<file path="src/rtl/jedro_1_shift_cmp_unit.sv">
// -----------------------------------------------------------------------------
// jedro_1_shift_cmp_unit
//
// Registered shift-and-compare execution unit for the jedro_1 RV32I core.
// Computes SLL, SRL, SRA and SLT (plus SLTU when enabled) on two 32-bit
// operands. The result mux is purely combinational. Only the result and
// its valid strobe are registered, so the latency is exactly one cycle.
//
// Configuration macro:
//   JEDRO_1_SHCMP_SLTU_EN  - when defined, builds the unsigned comparator and
//                            op 3'b011 returns SLTU. When undefined, 3'b011 is
//                            a reserved code and returns 32'h0.
//
// Parameters:
//   DATA_WIDTH   operand/result width. Only 32 is supported, because the
//                shifters are fixed at five stages (shift amount opb_i[4:0]).
//
// Ports:
//   clk_i    in   1   clock, rising-edge active
//   rst_i    in   1   synchronous active-high reset
//   valid_i  in   1   operation issue strobe
//   op_i     in   3   000 SLL, 001 SRL, 101 SRA, 010 SLT, 011 SLTU, rest reserved
//   opa_i    in   32  operand A (value shifted / compare left-hand side)
//   opb_i    in   32  operand B (shift amount in [4:0] / compare right-hand side)
//   res_o    out  32  registered result
//   valid_o  out  1   res_o was updated by the previous cycle's issue
// -----------------------------------------------------------------------------
module jedro_1_shift_cmp_unit #(
  parameter int DATA_WIDTH = 32
) (
  input  logic                  clk_i,
  input  logic                  rst_i,
  input  logic                  valid_i,
  input  logic [2:0]            op_i,
  input  logic [DATA_WIDTH-1:0] opa_i,
  input  logic [DATA_WIDTH-1:0] opb_i,
  output logic [DATA_WIDTH-1:0] res_o,
  output logic                  valid_o
);

  localparam int NUM_STAGES = 5;

  localparam logic [2:0] OP_SLL  = 3'b000;
  localparam logic [2:0] OP_SRL  = 3'b001;
  localparam logic [2:0] OP_SRA  = 3'b101;
  localparam logic [2:0] OP_SLT  = 3'b010;
  localparam logic [2:0] OP_SLTU = 3'b011;

  // ---------------------------------------------------------------------------
  // Barrel shifters: stage gi shifts by 2**gi when opb_i[gi] is set.
  // Stage 0 of each array is the unshifted operand.
  // ---------------------------------------------------------------------------
  logic [DATA_WIDTH-1:0] sll_stage [NUM_STAGES+1];
  logic [DATA_WIDTH-1:0] sr_stage  [NUM_STAGES+1];
  logic                  sr_fill;

  // op_i[2] distinguishes SRA from SRL; the fill bit is the sign of A for SRA.
  assign sr_fill     = op_i[2] & opa_i[DATA_WIDTH-1];
  assign sll_stage[0] = opa_i;
  assign sr_stage[0]  = opa_i;

  generate
    for (genvar gi = 0; gi < NUM_STAGES; gi++) begin : g_shift_stage
      localparam int SH = 1 << gi;

      assign sll_stage[gi+1] = opb_i[gi]
                             ? {sll_stage[gi][DATA_WIDTH-1-SH:0], {SH{1'b0}}}
                             : sll_stage[gi];

      assign sr_stage[gi+1]  = opb_i[gi]
                             ? {{SH{sr_fill}}, sr_stage[gi][DATA_WIDTH-1:SH]}
                             : sr_stage[gi];
    end
  endgenerate

  // ---------------------------------------------------------------------------
  // Signed less-than: differing signs are decided by A's sign bit alone;
  // equal signs reduce to an unsigned compare of the remaining bits.
  // ---------------------------------------------------------------------------
  logic slt_bit;
  logic sign_differs;

  assign sign_differs = opa_i[DATA_WIDTH-1] ^ opb_i[DATA_WIDTH-1];
  assign slt_bit      = sign_differs ? opa_i[DATA_WIDTH-1]
                                     : (opa_i[DATA_WIDTH-2:0] < opb_i[DATA_WIDTH-2:0]);

`ifdef JEDRO_1_SHCMP_SLTU_EN
  logic sltu_bit;
  assign sltu_bit = (opa_i < opb_i);
`endif

  // ---------------------------------------------------------------------------
  // Result mux (combinational)
  // ---------------------------------------------------------------------------
  logic [DATA_WIDTH-1:0] res_next;
  logic                  valid_next;

  always_comb begin
    res_next = '0;
    unique case (op_i)
      OP_SLL:  res_next = sll_stage[NUM_STAGES];
      OP_SRL,
      OP_SRA:  res_next = sr_stage[NUM_STAGES];
      OP_SLT:  res_next = {{(DATA_WIDTH-1){1'b0}}, slt_bit};
`ifdef JEDRO_1_SHCMP_SLTU_EN
      OP_SLTU: res_next = {{(DATA_WIDTH-1){1'b0}}, sltu_bit};
`else
      OP_SLTU: res_next = '0;
`endif
      default: res_next = '0;
    endcase
  end

  assign valid_next = valid_i;

  // ---------------------------------------------------------------------------
  // Output register. The result holds across idle cycles; valid is a
  // single-cycle strobe that follows the issue by one edge.
  // ---------------------------------------------------------------------------
  logic [DATA_WIDTH-1:0] res_reg;
  logic                  valid_reg;

  always_ff @(posedge clk_i) begin
    if (rst_i) begin
      res_reg   <= '0;
      valid_reg <= 1'b0;
    end else begin
      valid_reg <= valid_next;
      if (valid_i) begin
        res_reg <= res_next;
      end
    end
  end

  assign res_o   = res_reg;
  assign valid_o = valid_reg;

endmodule

</file>
<file path="config.mk">
export PLATFORM = ihp-sg13g2
export DESIGN_NAME = jedro_1_shift_cmp_unit
export DESIGN_NICKNAME = d
export VERILOG_FILES = /design/src/rtl/jedro_1_shift_cmp_unit.sv
export SDC_FILE = /design/constraint.sdc
export NUM_CORES = 1
export LEC_CHECK = 0
export BUFFER_PORTS_ARGS = -buffer_cell sg13g2_buf_2
export CAP_MARGIN = 10
export CORE_UTILIZATION = 40
export DETAILED_ROUTE_END_ITERATION = 8
export PLACE_DENSITY_LB_ADDON = 0.2
export SLEW_MARGIN = 20
export SYNTH_ARGS = -nofsm -noshare
export SYNTH_HDL_FRONTEND = slang
export SYNTH_SLANG_ARGS = --single-unit
export TNS_END_PERCENT = 10
</file>
<file path="constraint.sdc">
create_clock -name clk_i -period 3.07 [get_ports clk_i]
set_clock_uncertainty 0.1 [all_clocks]
set_input_delay 0.4605 -clock clk_i [delete_from_list [all_inputs] [get_ports clk_i]]
set_output_delay 0.4605 -clock clk_i [all_outputs]
set_load 0.005 [all_outputs]
</file>
# [Word level (Yosys, flattened, before mapping)]
# Cells that the tools add are included.
[totals] input_bits=70 word_cells=22 out_inout_bits=33 reg_bits=33
[op_classes] mux=12 n_lt_le_gt_ge=1 n_eq_ne=3 n_reduce_logical=2 bitwise_logic=2
[ops] operator="32-bit two-way mux" n=10
[ops] operator="32-bit case mux with 3 select lines" n=1
[ops] operator="31-bit < comparator" n=1
[ops] operator="3-bit by 1-bit equality test with 1-bit output (second input constant)" n=1
[ops] operator="3-bit by 2-bit equality test with 1-bit output (second input constant)" n=1
[ops] operator="3-bit equality test (second input constant)" n=1
[ops] operator="3-bit zero test" n=1
[ops] operator="2-bit OR reduction" n=1
[ops] operator="1-bit bitwise AND" n=1
[ops] operator="1-bit two-way mux" n=1
[ops] operator="1-bit XOR" n=1

# [Longest topological paths before layout]
# Gate-level depths: netlist of run 1.
[depth] ltp_word=7 ltp_mapped=10 mapped_depth_nobuf=7

# [Worst setup path before layout of run 1]
# Ideal clock, no wire load.
[synth_path] path_kind="input port to flip-flop" start="in opb_i[1]" end="reg res_reg[23], in the netlist res_o[23]" path_stages=8 setup_ns=0.127 t_required_ns=2.843 t_arrival_ns=1.397 path_slack_ns=1.446 cell_sequence="buf_4 -> buf_4 -> buf_4 -> mux4_1 -> mux2_1 -> mux2_1 -> a221oi_1 -> a21oi_1"
[synth_between] elab_chain_cells=5 word_cells_on_any_way=9 cone_classes="9 x mux"
[synth_rtl] item="start: declaration" line="36" rtl="input logic [DATA_WIDTH-1:0] opb_i,"
[synth_rtl] item="32-bit two-way mux (on tied branches) (4 in a row)" line="71, 67"
[synth_rtl] item="32-bit case mux with 3 select lines (*)" line="100" rtl="unique case (op_i)"
[synth_rtl] item="end signal: assignment" line="130" rtl="res_reg <= res_next;"
[synth_rtl] item="end: declaration" line="120" rtl="logic [DATA_WIDTH-1:0] res_reg;"
# Every way passes the cells marked *; elsewhere a longest branch is shown, timed or not.
# A chain may end at the register's enable or synchronous reset.

# [Worst setup path after layout of run 1]
[layout_path] start="in opb_i[0]" end="reg res_reg[3], in the netlist res_o[3]"
[layout_between] elab_chain_cells=6 word_cells_on_any_way=11 cone_classes="11 x mux"
[layout_rtl] item="32-bit two-way mux (on tied branches) (5 in a row)" line="71, 67"
[layout_rtl] item="32-bit case mux with 3 select lines (*)" line="100"
# Marks and branches as above.

==> results_dict.tcl, run 1 <==
set metrics [dict create \
    grt_use_total_pct 9.26 \
    overflow 0 \
    critPathKind "input pin to flop" \
    die_y_um 193 \
    final_common_cell "buf_2" \
    wl_per_cell_um 31.8 \
    final_cell_mix "buf_2 (106), buf_1 (101), o21ai_1 (97), mux2_1 (69), mux4_1 (59)" \
    cp_slowest_cell "buf_1" \
    max_freq_mhz 466 \
    setup_tns_ns 0 \
    r2r_start "res_o[0]$_SDFFE_PP0P_" \
    cts-root-buf "buf_8" \
    antenna_found_initial 0 \
    pwr-share-comb_pct 37.7 \
    path_clk_slew_ns 0.03 \
    routed-via-count 5852 \
    cts-htree-levels 3 \
    syn_inst 660 \
    rsz0062_at_grt "no" \
    power.share.switching_pct 28.7 \
    dp_cells 814 \
    tap_cells 0 \
    powerDensity_nw_per_um2 140 \
    grt_pass1_wl_um 39800 \
    rr_worst_depth 4 \
    status "finished, final reports clean" \
    min_to "res_o[1]$_SDFFE_PP0P_" \
    clk_latency_ns 0.17 \
    synth-main-ff-cell "dfrbpq_1" \
    ys_seq_area_share_pct 16.2 \
    drc 0 \
    postCtsSetupRepairBufs 0 \
    routed_wirelength_um 26400 \
    n_antenna_cell 0 \
    cts_hold_buf 0 \
    required_ns 3.02 \
    fill_cells 1543 \
    fp.coreArea_um2 24400 \
    drv_fanout 0 \
    worstReg2RegEnd "res_o[0]$_SDFFE_PP0P_" \
    ctsResizeCount 0 \
    chipWidth_um 193 \
    io_pins 103 \
    drt_iter0_markers 481 \
    syn_area_um2 9970 \
    synth_warnings 1 \
    ant_nets 0 \
    worst_pin_slew_ns 0.642 \
    crit_path_start "opb_i[0]" \
    p_sw_w 0.000448 \
    critPathMaxFanout 8 \
    fp.dieArea_um2 37200 \
    cts_tree "built" \
    grt_pass1_vias 5976 \
    via_per_inst 7.05 \
    cp_num_buf_inv 3 \
    critical_path.startpoint_type "input pin" \
    timing.final.hold_violations 0 \
    power_frac_seq_pct 39.8 \
    cts_buffers 9 \
    cp_cell_sequence "buf_2 > buf_1 > buf_1 > nor2_2 > o21ai_1 > a21oi_1 > mux2_1 > mux2_1 > a221oi_1 > nor2_1" \
    clock-sinks 33 \
    drtPass1Iterations 5 \
    nets 895 \
    setup_viol 0 \
    max-clock-path-buffers 2 \
    hold_path.class "flop to flop" \
    syn_area_per_cell_um2 15.1 \
    critical-path-max-stage-delay_ns 0.31 \
    min_from "res_o[1]$_SDFFE_PP0P_" \
    maxCapViolCount 0 \
    slew_violations 0 \
    power.leakage_nw 874 \
    worstSetupEndpointType "flop" \
    max_slew_margin_pct 74.4 \
    grt_max_degree 9 \
    synth.ff_latch_count 33 \
    min_period_ns 2.15 \
    start_util_pct 40.9 \
    min_path_cells 2 \
    reg2reg_slack_ns 2.07 \
    p_int_w 0.00111 \
    synth.distinct_cells 35 \
    rows 41 \
    gp_congestion 0.598 \
    instances_no_fill 830 \
    clock_power_share_pct 22.5 \
    port_buffers 102 \
    fin_crit_sh_pct 70.0 \
    ir_worst_vdd_uv 727 \
    arrival_ns 2.10 \
    dp_hpwl_um 22400 \
    drive_gt1_share_pct 14.9 \
    crit_family "buffers and inverters" \
    syn2layout_area_growth_pct 11.9 \
]
## power by group through the flow
stage | logic [W] | clock network (W) | registers [W]
after global placement | 0.000570 | 0 | 0.000626
after floorplan | 0.000426 | 0 | 0.000624
after global routing | 0.000632 | 0.000375 | 0.000622
after detailed placement | 0.000576 | 0 | 0.000625
after CTS | 0.000577 | 0.000358 | 0.000621
final | 0.000588 | 0.000351 | 0.000620
## worst max-delay path by stage
stage / end / slack (ns) / depth (start not counted)
final: res_o[3]$_SDFFE_PP0P_ / 0.92 / 10
after global routing: res_o[3]$_SDFFE_PP0P_ / 0.81 / 10
after floorplan: res_o[23]$_SDFFE_PP0P_ / 1.45 / 8
after CTS: res_o[3]$_SDFFE_PP0P_ / 0.93 / 10
after global placement: res_o[1]$_SDFFE_PP0P_ / 0.82 / 10
after detailed placement: res_o[3]$_SDFFE_PP0P_ / 0.75 / 10
## synth_stat cells, types with 3 or more instances
cell	n	share of area [%]
a21o_1	4	0.51
a21oi_1	58	5.3
a221oi_1	23	3.3
a22oi_1	13	1.4
and2_1	23	2.1
buf_1	38	2.8
buf_16	3	1.4
buf_2	24	2.2
buf_4	12	1.7
buf_8	8	1.9
dfrbpq_1	33	16
inv_1	18	0.98
inv_2	3	0.22
mux2_1	69	13
mux4_1	59	23
nand2_1	37	2.7
nand2b_1	28	2.5
nand3_1	8	0.73
nand4_1	9	0.98
nor2_1	38	2.8
nor2b_1	17	1.5
nor3_1	9	0.82
nor4_1	3	0.33
o21ai_1	97	8.8
xnor2_1	4	0.58
xor2_1	11	1.6
## cell type report
type,instances,area (µm²),area share (%)
Clock buffer,9,212,1.90
Sequential cell,33,1620,14.5
Inverter,21,120,1.07
Clock inverter,7,38.1,0.342
Tie cell,33,240,2.15
Timing Repair Buffer,207,1690,15.2
Multi-Input combinational cell,520,7240,64.9
## registers in the layout (all words and copies together), names as in the netlist
| name | flops |
|---|---|
| valid_o | 1 |
| res_o | 32 |
## worst register-to-register path: stages, from the launching register on
cell and delay (ns):
dfrbpq_1 0.18, o21ai_1 0.08, nor2_1 0.14, nand4_1 0.23
o21ai_1 0.13
## metal layers
| metal | GRT usage (%) | wire [µm] | part of all wire (%) | vias to the layer above |
|---|---|---|---|---|
| Metal4 | 0.695 | 1950 | 7.4 | 4 |
| Metal1 | - | - | - | 2831 |
| Metal3 | 14.6 | 11900 | 45 | 272 |
| Metal5 | 0 | 10 | 0.038 | - |
| Metal2 | 22.6 | 12600 | 48 | 2745 |
## stage by stage
stage,hold slack [ns],instance area [µm²],total power [W],util (%),setup slack [ns]
3_3_place_gp,0.216,10900,0.00120,44.7,0.823
6_report,0.224,11200,0.00156,45.7,0.922
5_1_grt,0.240,11200,0.00163,45.7,0.807
4_1_cts,0.227,11200,0.00156,45.7,0.933
2_1_floorplan,0.209,10200,0.00105,-,1.45
3_5_place_dp,0.216,10900,0.00120,44.7,0.750
## cell families after synthesis
| group | share of synthesized area, % |
|---|---|
| flops | 16.2 |
| other cells | 0.0728 |
| simple gates | 15.6 |
| mux | 35.3 |
| xor+xnor | 2.18 |
| buf+inv | 11.2 |
| compound gates | 19.5 |
Note: power is estimated with default switching activity, not from simulation.
==> run 2, diff against run 1 <==
ABC_AREA = 1   (was unset)
clock period = 2.25 ns   (was 3.07 ns; I/O delays follow)
==> results_dict.tcl, run 2 <==
set metrics [dict create \
    nets 1178 \
    reg2reg_slack_ns 1.68 \
    min_to "valid_o$_SDFF_PP0_" \
    drtPass1Iterations 5 \
    dp_hpwl_um 23300 \
    routed_wirelength_um 26900 \
    final_cell_mix "nand2_1 (149), o21ai_1 (144), a21oi_1 (120), nor2_1 (111), buf_2 (108)" \
    min_period_ns 1.80 \
    clock_power_share_pct 23.7 \
    setup_tns_ns 0 \
    setup_viol 0 \
    gp_congestion 0.571 \
    synth.distinct_cells 35 \
    fp.coreArea_um2 23600 \
    pwr-share-comb_pct 34.2 \
    drv_fanout 0 \
    powerDensity_nw_per_um2 183 \
    synthTopCellsByArea "dfrbpq_1 (17%), o21ai_1 (13%), a21oi_1 (11%)" \
    maxCapViolCount 0 \
    cts_buffers 9 \
    fp.dieArea_um2 36600 \
    critical-path-max-stage-delay_ns 0.25 \
    rsz0062_at_grt "no" \
    critPathMaxFanout 8 \
    rr_worst_depth 2 \
    required_ns 2.19 \
    final_common_cell "nand2_1" \
    cp_num_buf_inv 4 \
    clock-sinks 33 \
    min_path_cells 2 \
    overflow 0 \
    slew_violations 0 \
    n_antenna_cell 0 \
    max_freq_mhz 555 \
    p_int_w 0.00139 \
    crit_family "compound AO/OA/AOI/OAI gates" \
    post-synth-top-count-cell "nand2_1" \
    rows 40 \
    cts-root-buf "buf_8" \
    ctsResizeCount 0 \
    grt_max_degree 9 \
    grt_pass1_vias 6682 \
    synth-main-ff-cell "dfrbpq_1" \
    critical_path.startpoint_type "input pin" \
    synth_common_cells "nand2_1 (149), o21ai_1 (144), a21oi_1 (120)" \
    synth_warnings 1 \
    fin_crit_sh_pct 80.0 \
    tap_cells 0 \
    largest_reg_flops 32 \
    timing.final.hold_violations 0 \
    fill_cells 1620 \
    cp_slowest_cell "o21ai_1" \
    postCtsSetupRepairBufs 0 \
    chipWidth_um 191 \
    critPathKind "input pin to flop" \
    cp_cell_sequence "buf_2 > buf_8 > buf_1 > nand2_2 > inv_1 > a21oi_2 > nand2_1 > o21ai_1 > o21ai_1 > a21oi_1 > nor2_1 > nor2_1 > a21oi_1" \
    worstSetupEndpointType "flop" \
    grt_pass1_wl_um 42100 \
    cts_hold_buf 0 \
    p_sw_w 0.000626 \
    ys_seq_area_share_pct 16.5 \
    worst_pin_slew_ns 0.286 \
    power.leakage_nw 806 \
    clk_latency_ns 0.17 \
    synth_top_cell_by_area "dfrbpq_1" \
    arrival_ns 1.74 \
    r2r_start "res_o[24]$_SDFFE_PP0P_" \
    start_util_pct 41.5 \
    drt_iter0_markers 473 \
    synth.ff_latch_count 33 \
    holdWs_ns 0.195 \
    power_frac_seq_pct 42.1 \
    syn_area_per_cell_um2 10.5 \
    min_from "rst_i" \
    crit_path_start "opb_i[0]" \
    syn_area_um2 9780 \
    max_slew_margin_pct 88.6 \
    routed-via-count 6741 \
    ant_nets 0 \
    path_clk_slew_ns 0.03 \
    via_per_inst 6.06 \
    ir_worst_vdd_uv 3220 \
    syn2layout_area_growth_pct 12.4 \
    worstReg2RegEnd "res_o[24]$_SDFFE_PP0P_" \
    cp.depth 13 \
    drive_gt1_share_pct 15.5 \
    cts_tree "built" \
    grt_use_total_pct 9.76 \
    synth_top_area_share_pct 16.5 \
    status "finished, final reports clean" \
    hold_path.class "input pin to flop" \
    port_buffers 102 \
    max-clock-path-buffers 2 \
    antenna_found_initial 0 \
    cts-htree-levels 3 \
    instances_no_fill 1113 \
    wl_per_cell_um 24.2 \
    syn_inst 929 \
    io_pins 103 \
    dp_cells 1097 \
    drc 0 \
    power.share.switching_pct 31.1 \
    die_y_um 191 \
]
-- run 2: changes by cell type after synthesis, sizes merged, moves of 18 or more --
| cell | previous run | this run |
|---|---|---|
| nand3 | 8 | 38 |
| nand2 | 38 | 163 |
| o21ai | 97 | 144 |
| mux2 | 70 | 19 |
| and2 | 23 | 5 |
| inv | 21 | 99 |
| mux4 | 59 | 0 |
| a21oi | 59 | 148 |
| nor2 | 40 | 113 |
-- run 2: cell families (layout without fill, tap and decap cells) --
| family | count (synthesis) | in the layout | share of synthesized area, % |
|---|---|---|---|
| buffers and inverters | 168 | 320 | 15.7 |
| AND/OR/NAND/NOR | 388 | 388 | 32.0 |
| flip-flops | 33 | 33 | 16.5 |
| other | 1 | 33 | 0.0742 |
| AO/OA/AOI/OAI | 320 | 320 | 32.2 |
| multiplexers | 19 | 19 | 3.54 |
-- run 2: how the worst max path moves through the flow --
stage,to
floorplan,res_o[17]$_SDFFE_PP0P_
global placement,res_o[18]$_SDFFE_PP0P_
detailed placement,res_o[18]$_SDFFE_PP0P_
CTS,res_o[18]$_SDFFE_PP0P_
global route,res_o[18]$_SDFFE_PP0P_
finish,res_o[9]$_SDFFE_PP0P_
-- run 2: power groups by stage --
stage | clock network [W] | registers [W] | logic [W]
after CTS | 0.000487 | 0.000848 | 0.000680
after global routing | 0.000509 | 0.000850 | 0.000768
after global placement | 0 | 0.000854 | 0.000678
final | 0.000476 | 0.000848 | 0.000688
after detailed placement | 0 | 0.000855 | 0.000676
after floorplan | 0 | 0.000852 | 0.000471
-- run 2: layout make-up --
cell class	count	area, µm²	area share, %
multi-input cells	727	6620	60.2
repair buffers	205	1700	15.5
flip-flops and latches	33	1620	14.7
inverters	99	568	5.16
tie cells	33	240	2.18
clock buffers	9	212	1.93
clock inverters	7	38.1	0.346
-- run 2: stage by stage --
stage / util, % / total power, W / setup WS [ns] / instance area [µm²]
global route: 46.6 / 0.00213 / 0.300 / 11000
detailed placement: 45.6 / 0.00153 / 0.318 / 10700
floorplan: - / 0.00132 / 0.836 / 10000
CTS: 46.6 / 0.00202 / 0.495 / 11000
finish: 46.6 / 0.00201 / 0.449 / 11000
global placement: 45.6 / 0.00153 / 0.288 / 10700
-- run 2: metal layers --
metal	share of wire [%]	wire [µm]	vias up	GRT usage, %
Metal4	4.4	1200	8	0.146
Metal5	0.10	28	-	0
Metal2	47	12800	3067	23.0
Metal3	48	12900	216	16.5
Metal1	-	-	3450	-
==> run 3, diff against run 2 <==
clock period = 1.6 ns   (was 2.25 ns; I/O delays follow)
==> results_dict.tcl, run 3 (synthesized netlist as in run 2, its figures left out) <==
set metrics [dict create \
    wl_metal2_um 13600 \
    instances_no_fill 1221 \
    min_period_ns 1.53 \
    setup_viol 0 \
    min_path_cells 2 \
    final_common_cell "buf_1" \
    via_per_inst 5.63 \
    clk_latency_ns 0.17 \
    critPathKind "input pin to flop" \
    gp_congestion 0.556 \
    ir_worst_vdd_uv 5190 \
    syn2layout_area_growth_pct 23.7 \
    overflow 0 \
    worstReg2RegEnd "res_o[9]$_SDFFE_PP0P_" \
    powerDensity_nw_per_um2 244 \
    drtPass1Iterations 5 \
    max_slew_margin_pct 90.4 \
    min_from "rst_i" \
    n_antenna_cell 0 \
    max_freq_mhz 655 \
    ant_nets 0 \
    hold_path.class "input pin to flop" \
    fin_crit_sh_pct 95.4 \
    cp_num_buf_inv 5 \
    dr_wl_metal3_um 13000 \
    clock-sinks 33 \
    wl_metal4_um 928 \
    die_y_um 191 \
    drt_iter0_markers 346 \
    reg2reg_slack_ns 1.02 \
    routed_wirelength_um 27500 \
    cp_cell_sequence "buf_4 > buf_8 > inv_8 > buf_8 > buf_1 > a21oi_2 > nand2_2 > o21ai_1 > a21oi_2 > o21ai_1 > nor2_1 > a221oi_1 > a21oi_1" \
    cts-root-buf "buf_8" \
    grt_use_total_pct 10.1 \
    required_ns 1.54 \
    routed-via-count 6869 \
    dp_cells 1204 \
    fin_util_pct 51.3 \
    nets 1286 \
    cts_buffers 9 \
    port_buffers 102 \
    antenna_found_initial 0 \
    setup_slack_ns 0.0728 \
    path_clk_slew_ns 0.03 \
    fp.dieArea_um2 36600 \
    critPathMaxFanout 7 \
    rsz0062_at_grt "yes" \
    grt_max_degree 9 \
    worstSetupEndpointType "flop" \
    drv_fanout 0 \
    max-clock-path-buffers 2 \
    cts_hold_buf 0 \
    tap_cells 0 \
    crit_family "compound AO/OA/AOI/OAI gates" \
    grt_pass1_vias 7018 \
    cp_slowest_cell "o21ai_1" \
    critical_path.startpoint_type "input pin" \
    dp_hpwl_um 23900 \
    rows 40 \
    r2r_start "res_o[9]$_SDFFE_PP0P_" \
    wl_per_cell_um 22.5 \
    drive_gt1_share_pct 17.8 \
    start_util_pct 41.5 \
    final_cell_mix "buf_1 (168), nand2_1 (146), o21ai_1 (144), buf_2 (126), a21oi_1 (116)" \
    cts-htree-levels 3 \
    chipWidth_um 191 \
    drc 0 \
    power.leakage_nw 749 \
    worst_pin_slew_ns 0.241 \
    cts_tree "built" \
    grt_pass1_wl_um 43700 \
    maxCapViolCount 0 \
    place_ws_ns -0.169 \
    rr_worst_depth 2 \
    slew_violations 0 \
    status "finished, final reports clean" \
    arrival_ns 1.47 \
    critical-path-max-stage-delay_ns 0.22 \
    io_pins 103 \
    fp.coreArea_um2 23600 \
    largest_reg_flops 32 \
    min_to "valid_o$_SDFF_PP0_" \
    timing.final.hold_violations 0 \
]
==> run 3: power breakdown <==
part           switching [W]  internal [W]
Combinational       0.000648      0.000437
Sequential         0.0000173       0.00117
Clock               0.000256      0.000425
==> run 3: worst max-delay path by stage <==
| stage | start | endpoint | depth (start not counted) |
|---|---|---|---|
| 2_1_floorplan | opb_i[0] | res_o[17]$_SDFFE_PP0P_ | 12 |
| 3_5_place_dp | opb_i[0] | res_o[24]$_SDFFE_PP0P_ | 14 |
| 4_1_cts | opb_i[0] | res_o[24]$_SDFFE_PP0P_ | 14 |
| 5_1_grt | opb_i[0] | res_o[20]$_SDFFE_PP0P_ | 13 |
| 6_report | opb_i[0] | res_o[28]$_SDFFE_PP0P_ | 13 |
| 3_3_place_gp | opb_i[0] | res_o[24]$_SDFFE_PP0P_ | 14 |
==> run 3: worst register-to-register path, stage by stage, from the launching register on <==
cell      delay, ns
dfrbpq_1       0.21
o21ai_1        0.07
a21oi_1        0.07
==> run 3: final cells by class <==
| class | count | area [µm²] |
|---|---|---|
| Clock buffer | 9 | 212 |
| Clock inverter | 7 | 38.1 |
| Fill cell | 1594 | 11500 |
| Inverter | 99 | 568 |
| Multi-Input combinational cell | 727 | 6660 |
| Sequential cell | 33 | 1620 |
| Tie cell | 33 | 240 |
| Timing Repair Buffer | 313 | 2770 |
==> run 3: through the flow <==
stage	total power (W)	TNS [ns]	hold slack, ns	area (µm²)
2_1_floorplan	0.00186	0	0.196	10000
3_3_place_gp	0.00226	-1.70	0.217	11800
3_5_place_dp	0.00226	-1.84	0.212	11800
4_1_cts	0.00295	0	0.0821	12000
5_1_grt	0.00313	-0.0510	0.0796	12100
6_report	0.00296	0	0.0924	12100
==> run 3: timing repair <==
| action | 4_1_cts | 5_1_grt |
|---|---|---|
| setup buffers | 0 | 2 |
| resized for setup | 0 | 11 |
| endpoints found under the setup margin | 0 | 26 |
| hold endpoints to repair | 0 | 0 |
==> run 3: routing by layer <==
metal / global-route usage [%] / up-vias / part of all wire [%]
Metal1: - / 3663 / -
Metal2: 23.7 / 3035 / 49
Metal3: 17.1 / 169 / 47
Metal4: 0.401 / 2 / 3.4
Metal5: 0 / - / 0.10
